===== config.mk =====
export PLATFORM = ihp-sg13g2
export DESIGN_NAME = nibble_readout
export DESIGN_NICKNAME = d
export VERILOG_FILES = /design/src/rtl/nibble_readout_pkg.sv /design/src/rtl/nibble_readout_mux.sv /design/src/rtl/nibble_readout.sv
export SDC_FILE = /design/constraint.sdc
export NUM_CORES = 1
export LEC_CHECK = 0
export ABC_AREA = 1
export BUFFER_PORTS_ARGS = -buffer_cell sg13g2_buf_2
export CAP_MARGIN = 20
export CORE_AREA = 17 17 88 91
export CTS_CLUSTER_SIZE = 5
export DETAILED_ROUTE_END_ITERATION = 10
export DIE_AREA = 0 0 105 108
export PLACE_DENSITY = 0.86
export SLEW_MARGIN = 40
export SYNTH_ARGS = -nofsm -noshare
export SYNTH_HDL_FRONTEND = slang
export SYNTH_SLANG_ARGS = --single-unit

===== constraint.sdc =====
create_clock -name clk -period 1.05 [get_ports clk]
set_clock_uncertainty 0.05 [all_clocks]
set_input_delay 0.105 -clock clk [delete_from_list [all_inputs] [get_ports clk]]
set_output_delay 0.105 -clock clk [all_outputs]
set_load 0.01 [all_outputs]

===== src/rtl/nibble_readout_pkg.sv =====
// Shared types and constants for the nibble readout block: FSM states,
// beat indices, frame lengths and the snapshot record.
package nibble_readout_pkg;

    typedef enum logic [1:0] {
        ST_IDLE = 2'd0,
        ST_SEND = 2'd1,
        ST_DONE = 2'd2
    } state_t;

    localparam logic [2:0] IDX_IN1 = 3'd0;
    localparam logic [2:0] IDX_IN2 = 3'd1;
    localparam logic [2:0] IDX_IN3 = 3'd2;
    localparam logic [2:0] IDX_IN4 = 3'd3;
    localparam logic [2:0] IDX_RES = 3'd4;
    localparam logic [2:0] IDX_CHK = 3'd5;

    localparam int FRAME_LEN_NOCHK = 5;
    localparam int FRAME_LEN_CHK   = 6;

    typedef struct packed {
        logic [3:0] in1;
        logic [3:0] in2;
        logic [3:0] in3;
        logic [3:0] in4;
        logic [3:0] res;
    } snap_t;

    function automatic logic [2:0] last_idx(input int checksum_en);
        if (checksum_en != 0) begin
            return 3'(FRAME_LEN_CHK - 1);
        end
        return 3'(FRAME_LEN_NOCHK - 1);
    endfunction

endpackage


===== src/rtl/nibble_readout_mux.sv =====
// Combinational beat select: maps a beat index onto the frozen snapshot,
// producing the XOR checksum nibble for the final index.
module readout_mux
    import nibble_readout_pkg::*;
(
    input  snap_t      snap,
    input  logic [2:0] idx,
    output logic [3:0] nibble
);

    logic [3:0] chk;

    // Checksum bit gi is the parity of bit gi across all five fields.
    for (genvar gi = 0; gi < 4; gi++) begin : g_chk
        assign chk[gi] = ^{snap.in1[gi], snap.in2[gi], snap.in3[gi], snap.in4[gi], snap.res[gi]};
    end

    always_comb begin
        nibble = 4'd0;
        case (idx)
            IDX_IN1: nibble = snap.in1;
            IDX_IN2: nibble = snap.in2;
            IDX_IN3: nibble = snap.in3;
            IDX_IN4: nibble = snap.in4;
            IDX_RES: nibble = snap.res;
            IDX_CHK: nibble = chk;
            default: nibble = 4'd0;
        endcase
    end

endmodule


===== src/rtl/nibble_readout.sv =====
// Frame sequencer: snapshots operands on start and streams them as a
// valid/ready nibble frame, optionally followed by an XOR checksum beat.
module nibble_readout
    import nibble_readout_pkg::*;
#(
    parameter int CHECKSUM_EN = 1
) (
    input  logic       clk,
    input  logic       rst,
    input  logic       start,
    input  logic [3:0] in1,
    input  logic [3:0] in2,
    input  logic [3:0] in3,
    input  logic [3:0] in4,
    input  logic [3:0] result,
    output logic [3:0] dout,
    output logic [2:0] dout_idx,
    output logic       dout_valid,
    input  logic       dout_ready,
    output logic       busy,
    output logic       done
);

    localparam logic [2:0] LAST_IDX = last_idx(CHECKSUM_EN);

    state_t     state_reg, state_next;
    logic [2:0] beat_reg, beat_next;
    snap_t      snap_reg, snap_next;
    logic [3:0] mux_nibble;

    readout_mux u_mux (
        .snap   (snap_reg),
        .idx    (beat_reg),
        .nibble (mux_nibble)
    );

    always_ff @(posedge clk) begin
        if (rst) begin
            state_reg <= ST_IDLE;
            beat_reg  <= 3'd0;
            snap_reg  <= '0;
        end else begin
            state_reg <= state_next;
            beat_reg  <= beat_next;
            snap_reg  <= snap_next;
        end
    end

    always_comb begin
        state_next = state_reg;
        beat_next  = beat_reg;
        snap_next  = snap_reg;
        case (state_reg)
            ST_IDLE: begin
                if (start) begin
                    snap_next  = '{in1: in1, in2: in2, in3: in3, in4: in4, res: result};
                    beat_next  = 3'd0;
                    state_next = ST_SEND;
                end
            end
            ST_SEND: begin
                // The counter saturates on the last beat; DONE is entered instead.
                if (dout_ready) begin
                    if (beat_reg == LAST_IDX) begin
                        state_next = ST_DONE;
                    end else begin
                        beat_next = beat_reg + 3'd1;
                    end
                end
            end
            ST_DONE: begin
                state_next = ST_IDLE;
            end
            default: begin
                state_next = ST_IDLE;
            end
        endcase
    end

    always_comb begin
        dout_valid = (state_reg == ST_SEND);
        busy       = (state_reg != ST_IDLE);
        done       = (state_reg == ST_DONE);
        dout       = dout_valid ? mux_nibble : 4'd0;
        dout_idx   = dout_valid ? beat_reg : 3'd0;
    end

endmodule


* After elaboration in Yosys (flattened, before gate mapping)
Index checks and enable logic that the tools add are counted.
** Operators by class
- $add $sub $neg :: 1
- Eq/ne operators :: 11
- Multiplexer cells :: 11
- Reduce and logical (&&, ||, !) cells :: 11
** Operator list (count)
- one-hot mux 4 bit (6 select lines) :: 1
- parity 5 bit :: 4
- two-way mux 3 bit :: 4
- == test 3 x 2 -> 1 bit (second input constant) :: 2
- == test 3 bit (second input constant) :: 2
- two-way mux 2 bit :: 3
- one-hot mux 3 bit (2 select lines) :: 1
- two-way mux 4 bit :: 1
- inequality test 2 x 1 -> 1 bit (second input constant) :: 2
- inequality test 2 bit (second input constant) :: 2
- one-hot mux 2 bit (2 select lines) :: 1
- AND reduction 4 bit :: 1
- nonzero test 2 bit :: 2
- adder 3 x 1 -> 3 bit (second input constant) :: 1
- == test 3 x 1 -> 1 bit (second input constant) :: 1
- zero test 3 bit :: 1
- AND reduction 3 bit :: 1
- == test 2 x 1 -> 1 bit (second input constant) :: 1
- == test 2 bit (second input constant) :: 1
- zero test 2 bit :: 1
- AND reduction 2 bit :: 1
** Word-level totals
- Flip-flop bits (word level) :: 25
- Bits of input ports :: 24
- Output and inout bits :: 10
- Word-level logic and storage cells :: 41

* Depth between registers and ports, before layout
Gate-level depths: netlist of the first run.
- Depth after elaboration :: 4
- Gate-level depth with buffers :: 8
- Depth with buffers taken out :: 8

* By module
From an unflattened synthesis of the first run, not the netlist that was laid out.
** Second synthesis, totals
- Cells, all modules :: 235
- Area, all modules :: 3024.5 µm²
** Modules (own cells, without submodules)
- nibble_readout :: instances 1, cells each 144, area each 2226.3 µm²
- readout_mux :: instances 1, cells each 91, area each 798.2 µm²

* Least setup slack after synthesis of the first run
OpenSTA, ideal clock, no wires.
- Path type :: reg2reg
- From :: register beat_reg[2]
- To :: register beat_reg[0]
- Arrival time :: 734 ps
- Data required time :: 881 ps
- Setup slack :: 147 ps
- Stages on the path, launching flop included :: 8
- Clock period less this slack :: 903 ps
- Cells stage by stage :: dfrbpq_1 inv_1 nor3_2 nand2_1 nand2_2 inv_2 nor2_1 nor3_1
** On the way
- Word-level cells in the longest chain between the ends :: 3
** RTL lines
- start: declaration :: RTL line nibble_readout.sv:27 : logic [2:0] beat_reg, beat_next;
- start signal: assignment :: RTL line nibble_readout.sv:44 : beat_reg <= beat_next;
- == test 3 bit :: RTL line nibble_readout.sv:64 : if (beat_reg == LAST_IDX) begin
- inequality test 2 bit (no line)
- AND reduction 4 bit (no line)
No other way between the ends.
A chain may end at the register's enable or synchronous reset.

* Worst setup path after layout of the first run
- From :: register beat_reg[1]
- To :: output dout[2]
** On the way
- Word-level cells in the longest chain between the ends :: 3
** RTL lines
- == test 3 bit (tied with other cells) :: RTL line nibble_readout_mux.sv:20 : case (idx)
- one-hot mux 4 bit (6 select lines) (*) :: RTL line nibble_readout_mux.sv:20
- two-way mux 4 bit (*) :: RTL line nibble_readout.sv:84 : dout = dout_valid ? mux_nibble : 4'd0;
- end: declaration :: RTL line nibble_readout.sv:16 : output logic [3:0] dout,
Every way passes the cells marked *; elsewhere a longest branch is shown, timed or not.

==> results.md, run 1 <==
* Status: finished with violations
* Failing checks: setup timing
* Initial antenna violation count at 0
* Complex-gate fraction of the synthesized area at 17.34%
* Hold WC Path Type: in2reg
* Pwr per Cell Area at 598.7 nW/µm²
* Startpoint types: flip-flop
* RSZ-0062 raised after global routing: yes
* Post-route setup TNS at -0.7672 ns
* Highest Clock Rate at between 800 and 900 MHz
* Max stage delay on crit path at 0.21 ns
* HP Start: rst
* Max-Cap Viols at 0
* Static leakage at 111.5 nW
* Die Ht at 108 µm
* Num rows at 19
* Largest family of logic cells by synthesized area: simple AND/OR/NAND/NOR gates
* Global-route wire length before repair at 9079 µm
* Post-DP HPWL at around 4200 µm
* Critical path buffers and inverters at 2
* Nets at about 320
* Crit Reg-Reg Endpoint: beat_reg[1]
* Clock-pin slew on the worst setup and hold paths at 0.05 ns
* RD Place Congestion at 0.4686
* Yosys cell types at 17
* Setup ws final at -0.1784 ns
* Pin count of the biggest net entering global routing at 9
* WL Metal2 at between 3000 and 4000 µm
* Gr usage total at 7.197%
* Peak VDD IR at slightly below 0.008 V
* Initial core utilization at 53.06%
* Yosys reg bits at 25
* Post-synthesis xor/xnor area fraction at 2.699%
* Via Count at 1611
* Max reg flops at 20
* Clock Sink Count at 25
* Input/output buffers at 33
* Area delta synth->final at 33.67%
* WHS Endpoint: beat_reg[1]
* Crit path from: beat_reg[1]
* Cell mode on critical path: buf_2
* Total iterations of the first detailed-routing run at 4
* Clock latency on the worst-skew pair at 0.20 ns
* Critical-path cell list: buf_2, nor3_2, a22oi_1, nor2b_1, a21oi_1, buf_2
* Htree depth at 2
* Worst Hold Path Cells at 2
* WL final at 5902 µm
* Worst EP required at slightly below 0.9 ns
* Slew Limit Fails at 0
* Num tapcells at 0
* Number of setup violations in the final report at 6
* Simple-Gate Fraction of Synth Area at about a quarter
* N_diodes at 0
* Crit-path slowest cell: dfrbpq_2
* Sequential-to-total area share from yosys stat at 45.55%
* Syn Area/Cell at 13.05 µm²
* Clock root cell: buf_4
* CP Data Arrival Time at ~1.1 ns
* CTS tree: built
* Layout cell share with drive strength beyond 1 at between 20% and 30%
* CP Max Fanout at 4
* Cts bufs inserted at 5
* FF-to-FF setup slack at -0.09 ns
* Crit path max-delay family: simple AND/OR/NAND/NOR gates
* CTS max path bufs at 2
* Final Hold Vio Count at 0
* Register-to-Register Path Depth at 11
* Vias per cell at 5.406
* Final worst path period share at 117.0%
* R2r startpoint: beat_reg[1]
* Critical path class: reg2out
* Crit. End Element: output port
* Max-fanout violation count at 0
* Global route total overflow at 0
* Post-route ant nets at 0
* DR iter-0 viols at 95
* Die Area at 11340 µm²
* DR DRC count at 0
* Mapped Area at 2689 µm²
* Metal4 wire len at 446 µm
* Die Wd at 105 µm
* Wire per inst at a little under 20 µm
* Core box area at slightly above 5000 µm²
* Min Clock Period, post-route at 1.228 ns
* Vias in the first global route at 1485
* Worst rel slew slack at around nine tenths
* Slew @ Worst Pin at ~0.20 ns
* I/O Pins at 34
* YS warnings at 1
* Syn Inst Count at 206
* Worst Hold Margin at 0.03004 ns
* Metal3 WL post-DR at ~2200 µm
* Multiplexer share of the synthesized area at 0%
where the power goes:
| part | switching, W | total (W) | internal, W |
|---|---|---|---|
| Sequential | 0.0000419 | 0.00141 | 0.00137 |
| Clock | 0.000211 | 0.000395 | 0.000185 |
| Combinational | 0.000195 | 0.000342 | 0.000146 |
| Total | 0.000448 | 0.00215 | 0.00170 |
Yosys cell counts:
master	count	area share [%]
o21ai_1	21	7.1
nor2_1	11	3.0
nor3_2	1	0.61
nand3_1	18	6.1
inv_2	2	0.54
nand2b_1	5	1.7
nand2_2	2	0.81
a21oi_1	28	9.4
inv_1	28	5.7
nand2_1	45	12
dfrbpq_1	25	46
nor2b_1	2	0.67
nor3_1	4	1.3
buf_1	6	1.6
tiehi	1	0.27
a22oi_1	2	0.81
xnor2_1	5	2.7
layout by cell type, fill, tap and decap left out, types with 6 or more instances in the layout:
| master | n |
|---|---|
| o21ai_1 | 21 |
| buf_4 | 6 |
| inv_1 | 28 |
| tiehi | 25 |
| dfrbpq_2 | 7 |
| nand2_2 | 8 |
| buf_1 | 18 |
| nand2_1 | 39 |
| buf_2 | 47 |
| nor2_2 | 6 |
| nand3_1 | 18 |
| dfrbpq_1 | 18 |
| a21oi_1 | 23 |
per-stage QoR:
| stage | utilization (%) | power [W] | instances | cell area [µm²] | setup slack [ns] |
|---|---|---|---|---|---|
| 2_1_floorplan | - | 0.001601 | 230 | 2863 | 0.1475 |
| 3_3_place_gp | 64.30 | 0.001698 | 275 | 3259 | 0.007912 |
| 3_5_place_dp | 64.30 | 0.001710 | 275 | 3259 | -0.06724 |
| 4_1_cts | 68.21 | 0.002121 | 292 | 3456 | -0.1152 |
| 5_1_grt | 70.93 | 0.002241 | 298 | 3594 | -0.2669 |
| 6_report | 70.93 | 0.002152 | 298 | 3594 | -0.1784 |
timing repair:
action,4_1_cts,5_1_grt
hold buffers,0,0
resized for setup,16,29
setup buffers,9,8
endpoints found under the setup margin,4,21
pin swaps,11,15
per-layer routing:
metal	GRT usage, %	share of wire [%]
Metal3	9.309	37
Metal5	0	0
Metal4	0.2056	7.6
Metal2	20.48	56
area by class of cell:
| class | count | area (µm²) |
|---|---|---|
| fill | 261 | 1473 |
| multi-input combinational | 144 | 1335 |
| sequential | 25 | 1237 |
| timing repair buffer | 66 | 571.5 |
| tie | 25 | 181.4 |
| inverter | 30 | 179.6 |
| clock buffer | 5 | 72.58 |
| clock inverter | 3 | 16.33 |
worst reg2reg max path, stage by stage (launching register included):
cell	delay (ns)
dfrbpq_2	0.21
inv_4	0.04
nand2_2	0.04
buf_2	0.08
buf_2	0.07
buf_2	0.07
buf_2	0.07
buf_2	0.06
buf_2	0.07
nand3_1	0.08
nand2b_1	0.11
a21oi_2	0.07
worst max-delay path by stage:
stage	cells after the start	slack, ns	to
floorplan	7	0.15	beat_reg[0]
global placement	8	0.008	dout[3]
detailed placement	8	-0.07	dout[3]
CTS	8	-0.12	dout[3]
global route	8	-0.27	dout[1]
finish	6	-0.18	dout[2]
logic make-up after synthesis:
logic type	after synthesis
other	1
DFF	25
buffers and inverters	36
AOI/OAI and AO/OA	51
and+or+nand+nor	88
xor gates and xnor gates	5
No activity file was read; power rests on OpenSTA's default activity.
==> run 2, diff against run 1 <==
--- a/config.mk
+++ b/config.mk
@@ -5,14 +5,13 @@
 export SDC_FILE = /design/constraint.sdc
 export NUM_CORES = 1
 export LEC_CHECK = 0
-export ABC_AREA = 1
-export BUFFER_PORTS_ARGS = -buffer_cell sg13g2_buf_2
+export BUFFER_PORTS_ARGS = -buffer_cell sg13g2_buf_1
 export CAP_MARGIN = 20
-export CORE_AREA = 17 17 88 91
+export CORE_AREA = 17 17 89 92
 export CTS_CLUSTER_SIZE = 5
 export DETAILED_ROUTE_END_ITERATION = 10
-export DIE_AREA = 0 0 105 108
-export PLACE_DENSITY = 0.86
+export DIE_AREA = 0 0 106 109
+export PLACE_DENSITY = 0.85
 export SLEW_MARGIN = 40
 export SYNTH_ARGS = -nofsm -noshare
 export SYNTH_HDL_FRONTEND = slang
==> results.md, run 2 <==
* R2r startpoint: state_reg[1]
* Switching share of power at 18.42% (-2.4 points)
* Int Pwr at 0.001664 W (-2.3%)
* YS warnings at 1 (unchanged)
* N_diodes at 0 (unchanged)
* Worst rel slew slack at 92.70% (+0.82 points)
* RD Place Congestion at 0.4692 (+0.13%)
* Clock root cell: buf_4
* Startpoint types: flip-flop
* Critical-path cell list: buf_2, mux2_1, a22oi_1, a21oi_1, a21o_1, buf_1
* Initial antenna violation count at 0 (unchanged)
* Layout cell share with drive strength beyond 1 at 9.449% (-20 points)
* Metal4 wire len at 208 µm (-53%)
* DR DRC count at 0 (unchanged)
* Final Hold Vio Count at 0 (unchanged)
* Die Area at 11550 µm² (+1.9%)
* Syn Inst Count at 176 (-15%)
* Most frequent cells in the layout: nand2_1 (46), buf_1 (45), a21oi_1 (25), tiehi (25), dfrbpq_1 (22)
* Status: finished with violations
* Num rows at 19 (unchanged)
* Critical Path Stages at 6 (unchanged)
* Critical path buffers and inverters at 2 (unchanged)
* Area delta synth->final at 23.50%
* Post-DP HPWL at 4069 µm (-4.3%)
* Failing checks: setup timing
* Worst EP required at 0.89 ns (about the same)
* Hold WC Path Type: in2reg
* DP Area at 3217 µm² (-1.3%)
* Count leader, synth: nand2_1
* I/O Pins at 34 (unchanged)
* Highest Clock Rate at 844.1 MHz (+3.7%)
* Core box area at 5137 µm² (+1.4%)
* Input/output buffers at 33 (unchanged)
* Pwr per Cell Area at 606.0 nW/µm² (+1.2%)
* Mapped Area at 2725 µm² (+1.3%)
* Register-to-Register Path Depth at 6 (-5)
* Area fraction of the dominant cell type after synthesis at 44.94% (-0.61 points)
* Clock-pin slew on the worst setup and hold paths at 0.05 ns (about the same)
* CP Data Arrival Time at 1.03 ns (-0.04 ns)
* Global route total overflow at 0 (unchanged)
* Total iterations of the first detailed-routing run at 4 (unchanged)
* Synth Flop Type: dfrbpq_1
* Worst Hold Margin at 0.01957 ns (-0.01047 ns)
* Design Area, Final at 3366 µm² (-6.4%)
* Number of setup violations in the final report at 4 (-2)
* Dpl ws at 0.03199 ns (+0.09922 ns)
* Clock share of power at 19.3% (+0.9 points)
* Slew @ Worst Pin at 0.1831 ns (-0.02054 ns)
* Area contributors post-synth: dfrbpq_1 (45%), nand2_1 (12%), xnor2_1 (8.5%), a21oi_1 (8.3%), mux2_1 (4.7%)
* Htree depth at 2 (unchanged)
* CTS tree: built
* P_sw at 0.0003757 W (-16%)
* Crit path from: beat_reg[0]
* Slew Limit Fails at 0 (unchanged)
* Wire per inst at 19.83 µm (+0.15%)
* FF-to-FF setup slack at 0.03 ns (+0.12 ns)
* Static leakage at 123.6 nW (+11%)
* CTS max path bufs at 2 (unchanged)
* Gr usage total at 6.179% (-1.0 points)
* Syn Area/Cell at 15.48 µm² (+19%)
* Sequential-to-total area share from yosys stat at 44.94% (-0.61 points)
* Final Power at 0.002040 W (-5.2%)
* RSZ-0062 raised after global routing: yes
* Crit. End Element: output port
* CP Max Fanout at 4 (unchanged)
* Crit path to: dout[3]
* Final worst path period share at 112.8% (-4.2 points)
* WL Metal2 at 2795 µm (-15%)
* Clock latency on the worst-skew pair at 0.20 ns (about the same)
* Post-synth top area cell: dfrbpq_1
* Pin count of the biggest net entering global routing at 9 (unchanged)
* Sequential Power Share at 67.5% (+1.8 points)
* Crit-path slowest cell: dfrbpq_2
* Metal3 WL post-DR at 2023 µm (-6.5%)
* Max-fanout violation count at 0 (unchanged)
* Share of power burned in combinational logic at 13.2% (-2.7 points)
* Final cell utilization of the core at 65.52% (-5.4 points)
* Setup ws final at -0.1346 ns (+0.04374 ns)
* Max stage delay on crit path at 0.21 ns (about the same)
* Num tapcells at 0 (unchanged)
* Crit path max-delay family: compound AO/OA/AOI/OAI gates
* Post-synth top cells: nand2_1 (46), a21oi_1 (25), dfrbpq_1 (25), xnor2_1 (16)
* Vias in the first global route at 1364 (-8.1%)
* Max-Cap Viols at 0 (unchanged)
* WL final at 5038 µm (-15%)
* DR iter-0 viols at 89 (-6.3%)
* Post-route ant nets at 0 (unchanged)
* Clock Sink Count at 25 (unchanged)
* Peak VDD IR at 0.008572 V (+11%)
* Yosys cell types at 25 (+8)
* Critical path class: reg2out
* Vias per cell at 5.413 (+0.14%)
* Yosys reg bits at 25 (unchanged)
* Global-route wire length before repair at 7941 µm (-13%)
* Crit Reg-Reg Endpoint: beat_reg[2]
* Min Clock Period, post-route at 1.185 ns (-0.04374 ns)
* Nets at 277 (-14%)
* Die Ht at 109 µm (+0.93%)
* Initial core utilization at 53.06% (about the same)
* Via Count at 1375 (-15%)
* Cts bufs inserted at 5 (unchanged)
* Die Wd at 106 µm (+0.95%)
* Commonest non-fill, non-tap cell in the layout: nand2_1
* Max reg flops at 20 (unchanged)
## run 2: changes by cell type after synthesis, sizes merged, moves of 4 or more
cell    delta
a21o       +6
inv       -24
mux2       +7
nand3     -17
nand3b     +5
nor2       -4
nor3       -5
o21ai     -17
xnor2     +11
## run 2: layout make-up
type                    count  area [µm²]
fillers                   275        1771
multi-input cells         135        1361
flip-flops and latches     25        1230
repair buffers             55       466.3
tie cells                  25       181.4
clock buffers               5       72.58
inverters                   6       38.10
clock inverters             3       16.33
## run 2: metrics by stage
stage | setup TNS (ns) | std cells
5_1_grt | -0.9223 | 254
6_report | -0.5049 | 254
3_3_place_gp | 0 | 242
3_5_place_dp | 0 | 242
4_1_cts | -0.5596 | 250
2_1_floorplan | 0 | 200
## run 2: how the worst min path moves through the flow
| stage | cells past startpoint | slack [ns] | start | end |
|---|---|---|---|---|
| finish | 3 | 0.02 | in3[3] | snap_reg[11] |
| global route | 3 | 0.004 | in3[3] | snap_reg[11] |
| CTS | 3 | 0.01 | result[3] | snap_reg[3] |
| detailed placement | 3 | 0.23 | result[3] | snap_reg[3] |
| global placement | 3 | 0.22 | result[0] | snap_reg[0] |
| floorplan | 2 | 0.16 | in3[2] | snap_reg[10] |
## run 2: kinds of logic after synthesis
logic type,count (synthesis),synth area share (%)
buffers and inverters,15,5.127
xor gates and xnor gates,16,8.522
other,1,0.2663
DFF,25,44.94
and+or+nand+nor,70,20.84
muxes,7,4.661
AOI/OAI and AO/OA,42,15.64
## run 2: what timing repair did
action	CTS	global route
hold buffers	0	0
pin swaps	0	4
gates resized for setup	8	5
setup endpoints to repair	6	16
setup buffers	0	4
endpoints found under the hold margin	0	0
## run 2: tightest hold or removal path, stage by stage
cell and delay, ns:
buf_1 0.05, nand2_1 0.03, a21oi_1 0.05
## run 2: routing by layer
metal	global-route usage [%]	part of all wire (%)	up-vias
Metal5	0	0.20	-
Metal2	16.53	55	593
Metal1	-	-	739
Metal3	8.808	40	41
Metal4	0.1613	4.1	2
## run 2: power groups by stage
| stage | clock, W | combinational [W] | sequential [W] |
|---|---|---|---|
| after floorplan | 0 | 0.000182 | 0.00138 |
| after global placement | 0 | 0.000250 | 0.00139 |
| after detailed placement | 0 | 0.000254 | 0.00139 |
| after CTS | 0.000411 | 0.000258 | 0.00138 |
| after global routing | 0.000452 | 0.000297 | 0.00138 |
| final | 0.000394 | 0.000269 | 0.00138 |
==> run 3, diff against run 2 <==
--- a/config.mk
+++ b/config.mk
@@ -5,13 +5,14 @@
 export SDC_FILE = /design/constraint.sdc
 export NUM_CORES = 1
 export LEC_CHECK = 0
-export BUFFER_PORTS_ARGS = -buffer_cell sg13g2_buf_1
+export BUFFER_PORTS_ARGS = -buffer_cell sg13g2_buf_2
 export CAP_MARGIN = 20
-export CORE_AREA = 17 17 89 92
+export CORE_AREA = 17 17 88 91
+export CTS_BUF_LIST = sg13g2_buf_4
 export CTS_CLUSTER_SIZE = 5
 export DETAILED_ROUTE_END_ITERATION = 10
-export DIE_AREA = 0 0 106 109
-export PLACE_DENSITY = 0.85
+export DIE_AREA = 0 0 105 108
+export PLACE_DENSITY = 0.87
 export SLEW_MARGIN = 40
 export SYNTH_ARGS = -nofsm -noshare
 export SYNTH_HDL_FRONTEND = slang
==> results.md, run 3 (synthesis gave the netlist of run 2 again) <==
* Status: finished with violations
* Failing checks: setup timing
* RSZ-0062 raised after global routing: yes
* Post-route ant nets at 0 (unchanged)
* Clock root cell: buf_4
* Total iterations of the first detailed-routing run at 4 (unchanged)
* Max-fanout violation count at 0 (unchanged)
* WL final at 5004 µm (-0.67%)
* P_sw at 0.0003711 W (-1.2%)
* Via Count at 1352 (-1.7%)
* Vias in the first global route at 1333 (-2.3%)
* Sequential Power Share at 67.5% (about the same)
* Die Ht at 108 µm (-0.92%)
* Slew Limit Fails at 0 (unchanged)
* Vias per cell at 5.261 (-2.8%)
* Worst EP required at 0.89 ns (about the same)
* DR DRC count at 0 (unchanged)
* Commonest non-fill, non-tap cell in the layout: nand2_1
* Critical-path cell list: buf_8, mux2_1, a22oi_1, a21oi_1, a21o_1, buf_2
* Worst rel slew slack at 92.46% (-0.23 points)
* Design Area, Final at 3422 µm² (+1.7%)
* Num tapcells at 0 (unchanged)
* Final Power at 0.002039 W (about the same)
* Global route total overflow at 0 (unchanged)
* Pin count of the biggest net entering global routing at 9 (unchanged)
* N_diodes at 0 (unchanged)
* Crit-path slowest cell: dfrbpq_2
* Slew @ Worst Pin at 0.1889 ns (+0.005813 ns)
* Htree depth at 2 (unchanged)
* Peak VDD IR at 0.009307 V (+8.6%)
* Critical path class: reg2out
* Max stage delay on crit path at 0.22 ns (about the same)
* Startpoint types: flip-flop
* Int Pwr at 0.001668 W (+0.25%)
* CP Max Fanout at 8 (+4)
* Metal3 Use GR at 8.466% (-0.34 points)
* RD Place Congestion at 0.4777 (+1.8%)
* Initial core utilization at 53.78% (+0.72 points)
* CTS tree: built
* Layout cell share with drive strength beyond 1 at 20.62% (+11 points)
* Global Route Metal4 Usage at 0.4112% (+0.25 points)
* Pwr per Cell Area at 595.9 nW/µm² (-1.7%)
* Input/output buffers at 33 (unchanged)
* DP Area at 3253 µm² (+1.1%)
* Final Hold Vio Count at 0 (unchanged)
* Static leakage at 114.3 nW (-7.5%)
* Clock latency on the worst-skew pair at 0.20 ns (about the same)
* Max-Cap Viols at 0 (unchanged)
* Crit. End Element: output port
* Share of power burned in combinational logic at 13.2% (about the same)
* Nets at 280 (+1.1%)
* Number of setup violations in the final report at 7 (+3)
* Crit path max-delay family: compound AO/OA/AOI/OAI gates
* Core box area at 5068 µm² (-1.3%)
* Num rows at 19 (unchanged)
* Final worst path period share at 112.3% (-0.56 points)
* Highest Clock Rate at 848.4 MHz (+0.50%)
* Max reg flops at 20 (unchanged)
* CTS max path bufs at 2 (unchanged)
* Critical path buffers and inverters at 2 (unchanged)
* Die Wd at 105 µm (-0.94%)
* Worst Hold Margin at 0.02763 ns (+0.008060 ns)
* Global-route wire length before repair at 7840 µm (-1.3%)
* CP Data Arrival Time at 1.02 ns (about the same)
* Cts bufs inserted at 5 (unchanged)
* Initial antenna violation count at 0 (unchanged)
* Clock share of power at 19.3% (about the same)
* DR iter-0 viols at 75 (-16%)
* Fillers at 281 (+2.2%)
* GRT busiest layer: Metal2
* Setup ws final at -0.1287 ns (+0.005923 ns)
* GRT Metal2 Usage at 16.90% (+0.37 points)
* Gr usage total at 6.213% (+0.034 points)
* Most frequent cells in the layout: nand2_1 (46), buf_2 (35), a21oi_1 (25), tiehi (25), dfrbpq_1 (22)
* I/O Pins at 34 (unchanged)
* Area delta synth->final at 25.57%
* Hold WC Path Type: in2reg
* Post-route setup TNS at -0.5501 ns (-0.04522 ns)
* Wire per inst at 19.47 µm (-1.8%)
* Die Area at 11340 µm² (-1.9%)
* Switching share of power at 18.20% (-0.22 points)
* Final cell utilization of the core at 67.53% (+2.0 points)
* Min Clock Period, post-route at 1.179 ns (-0.005923 ns)
* Clock-pin slew on the worst setup and hold paths at 0.05 ns (about the same)
* Post-DP HPWL at 4084 µm (+0.38%)
* Clock Sink Count at 25 (unchanged)
## run 3: timing repair
action                                  in CTS  in global routing
resized for setup                            3                  8
hold buffers                                 0                  0
pin swaps                                    2                  4
setup buffers                                1                  5
cloned                                       0                  0
endpoints found under the setup margin       4                 21
## run 3: per-stage QoR
stage | setup slack [ns] | std cells
floorplan | 0.1108 | 200
global route | -0.2030 | 257
global placement | 0.03093 | 243
detailed placement | 0.02405 | 243
finish | -0.1287 | 257
CTS | -0.1320 | 252
## run 3: path summary, 6_finish.rpt
path / from / to / slack, ns / cells after the start
worst max-delay path: beat_reg[0] / dout[0] / -0.13 / 6
worst min-delay path: in4[0] / snap_reg[4] / 0.03 / 3
worst max register to register: beat_reg[0] / beat_reg[2] / -0.03 / 6
worst min register to register: snap_reg[7] / snap_reg[7] / 0.28 / 2
## run 3: cell type report
cell class / instances / area [µm²] / area share [%]
clock inverter: 3 / 16.33 / 0.4772
sequential: 25 / 1230 / 35.95
multi-input combinational: 135 / 1366 / 39.93
tie: 25 / 181.4 / 5.302
timing repair buffer: 58 / 517.1 / 15.11
clock buffer: 5 / 72.58 / 2.121
inverter: 6 / 38.10 / 1.113
## run 3: routing by layer
| layer | part of all wire (%) | up-vias | wire [µm] |
|---|---|---|---|
| Metal4 | 7.6 | 0 | 378 |
| Metal1 | - | 745 | - |
| Metal2 | 55 | 554 | 2745 |
| Metal3 | 38 | 53 | 1880 |
| Metal5 | 0 | - | 0 |
## run 3: power groups by stage
stage / sequential [W] / clock [W] / combinational [W]
2_1_floorplan: 0.00138 / 0 / 0.000182
5_1_grt: 0.00138 / 0.000450 / 0.000301
3_3_place_gp: 0.00139 / 0 / 0.000251
4_1_cts: 0.00138 / 0.000411 / 0.000260
6_report: 0.00138 / 0.000393 / 0.000270
3_5_place_dp: 0.00139 / 0 / 0.000256
## run 3: tightest hold or removal path: cells and delay by family
kind,cells,cell delay [ns]
AND/OR/NAND/NOR,1,0.03
buffers and inverters,1,0.06
AO/OA/AOI/OAI,1,0.05
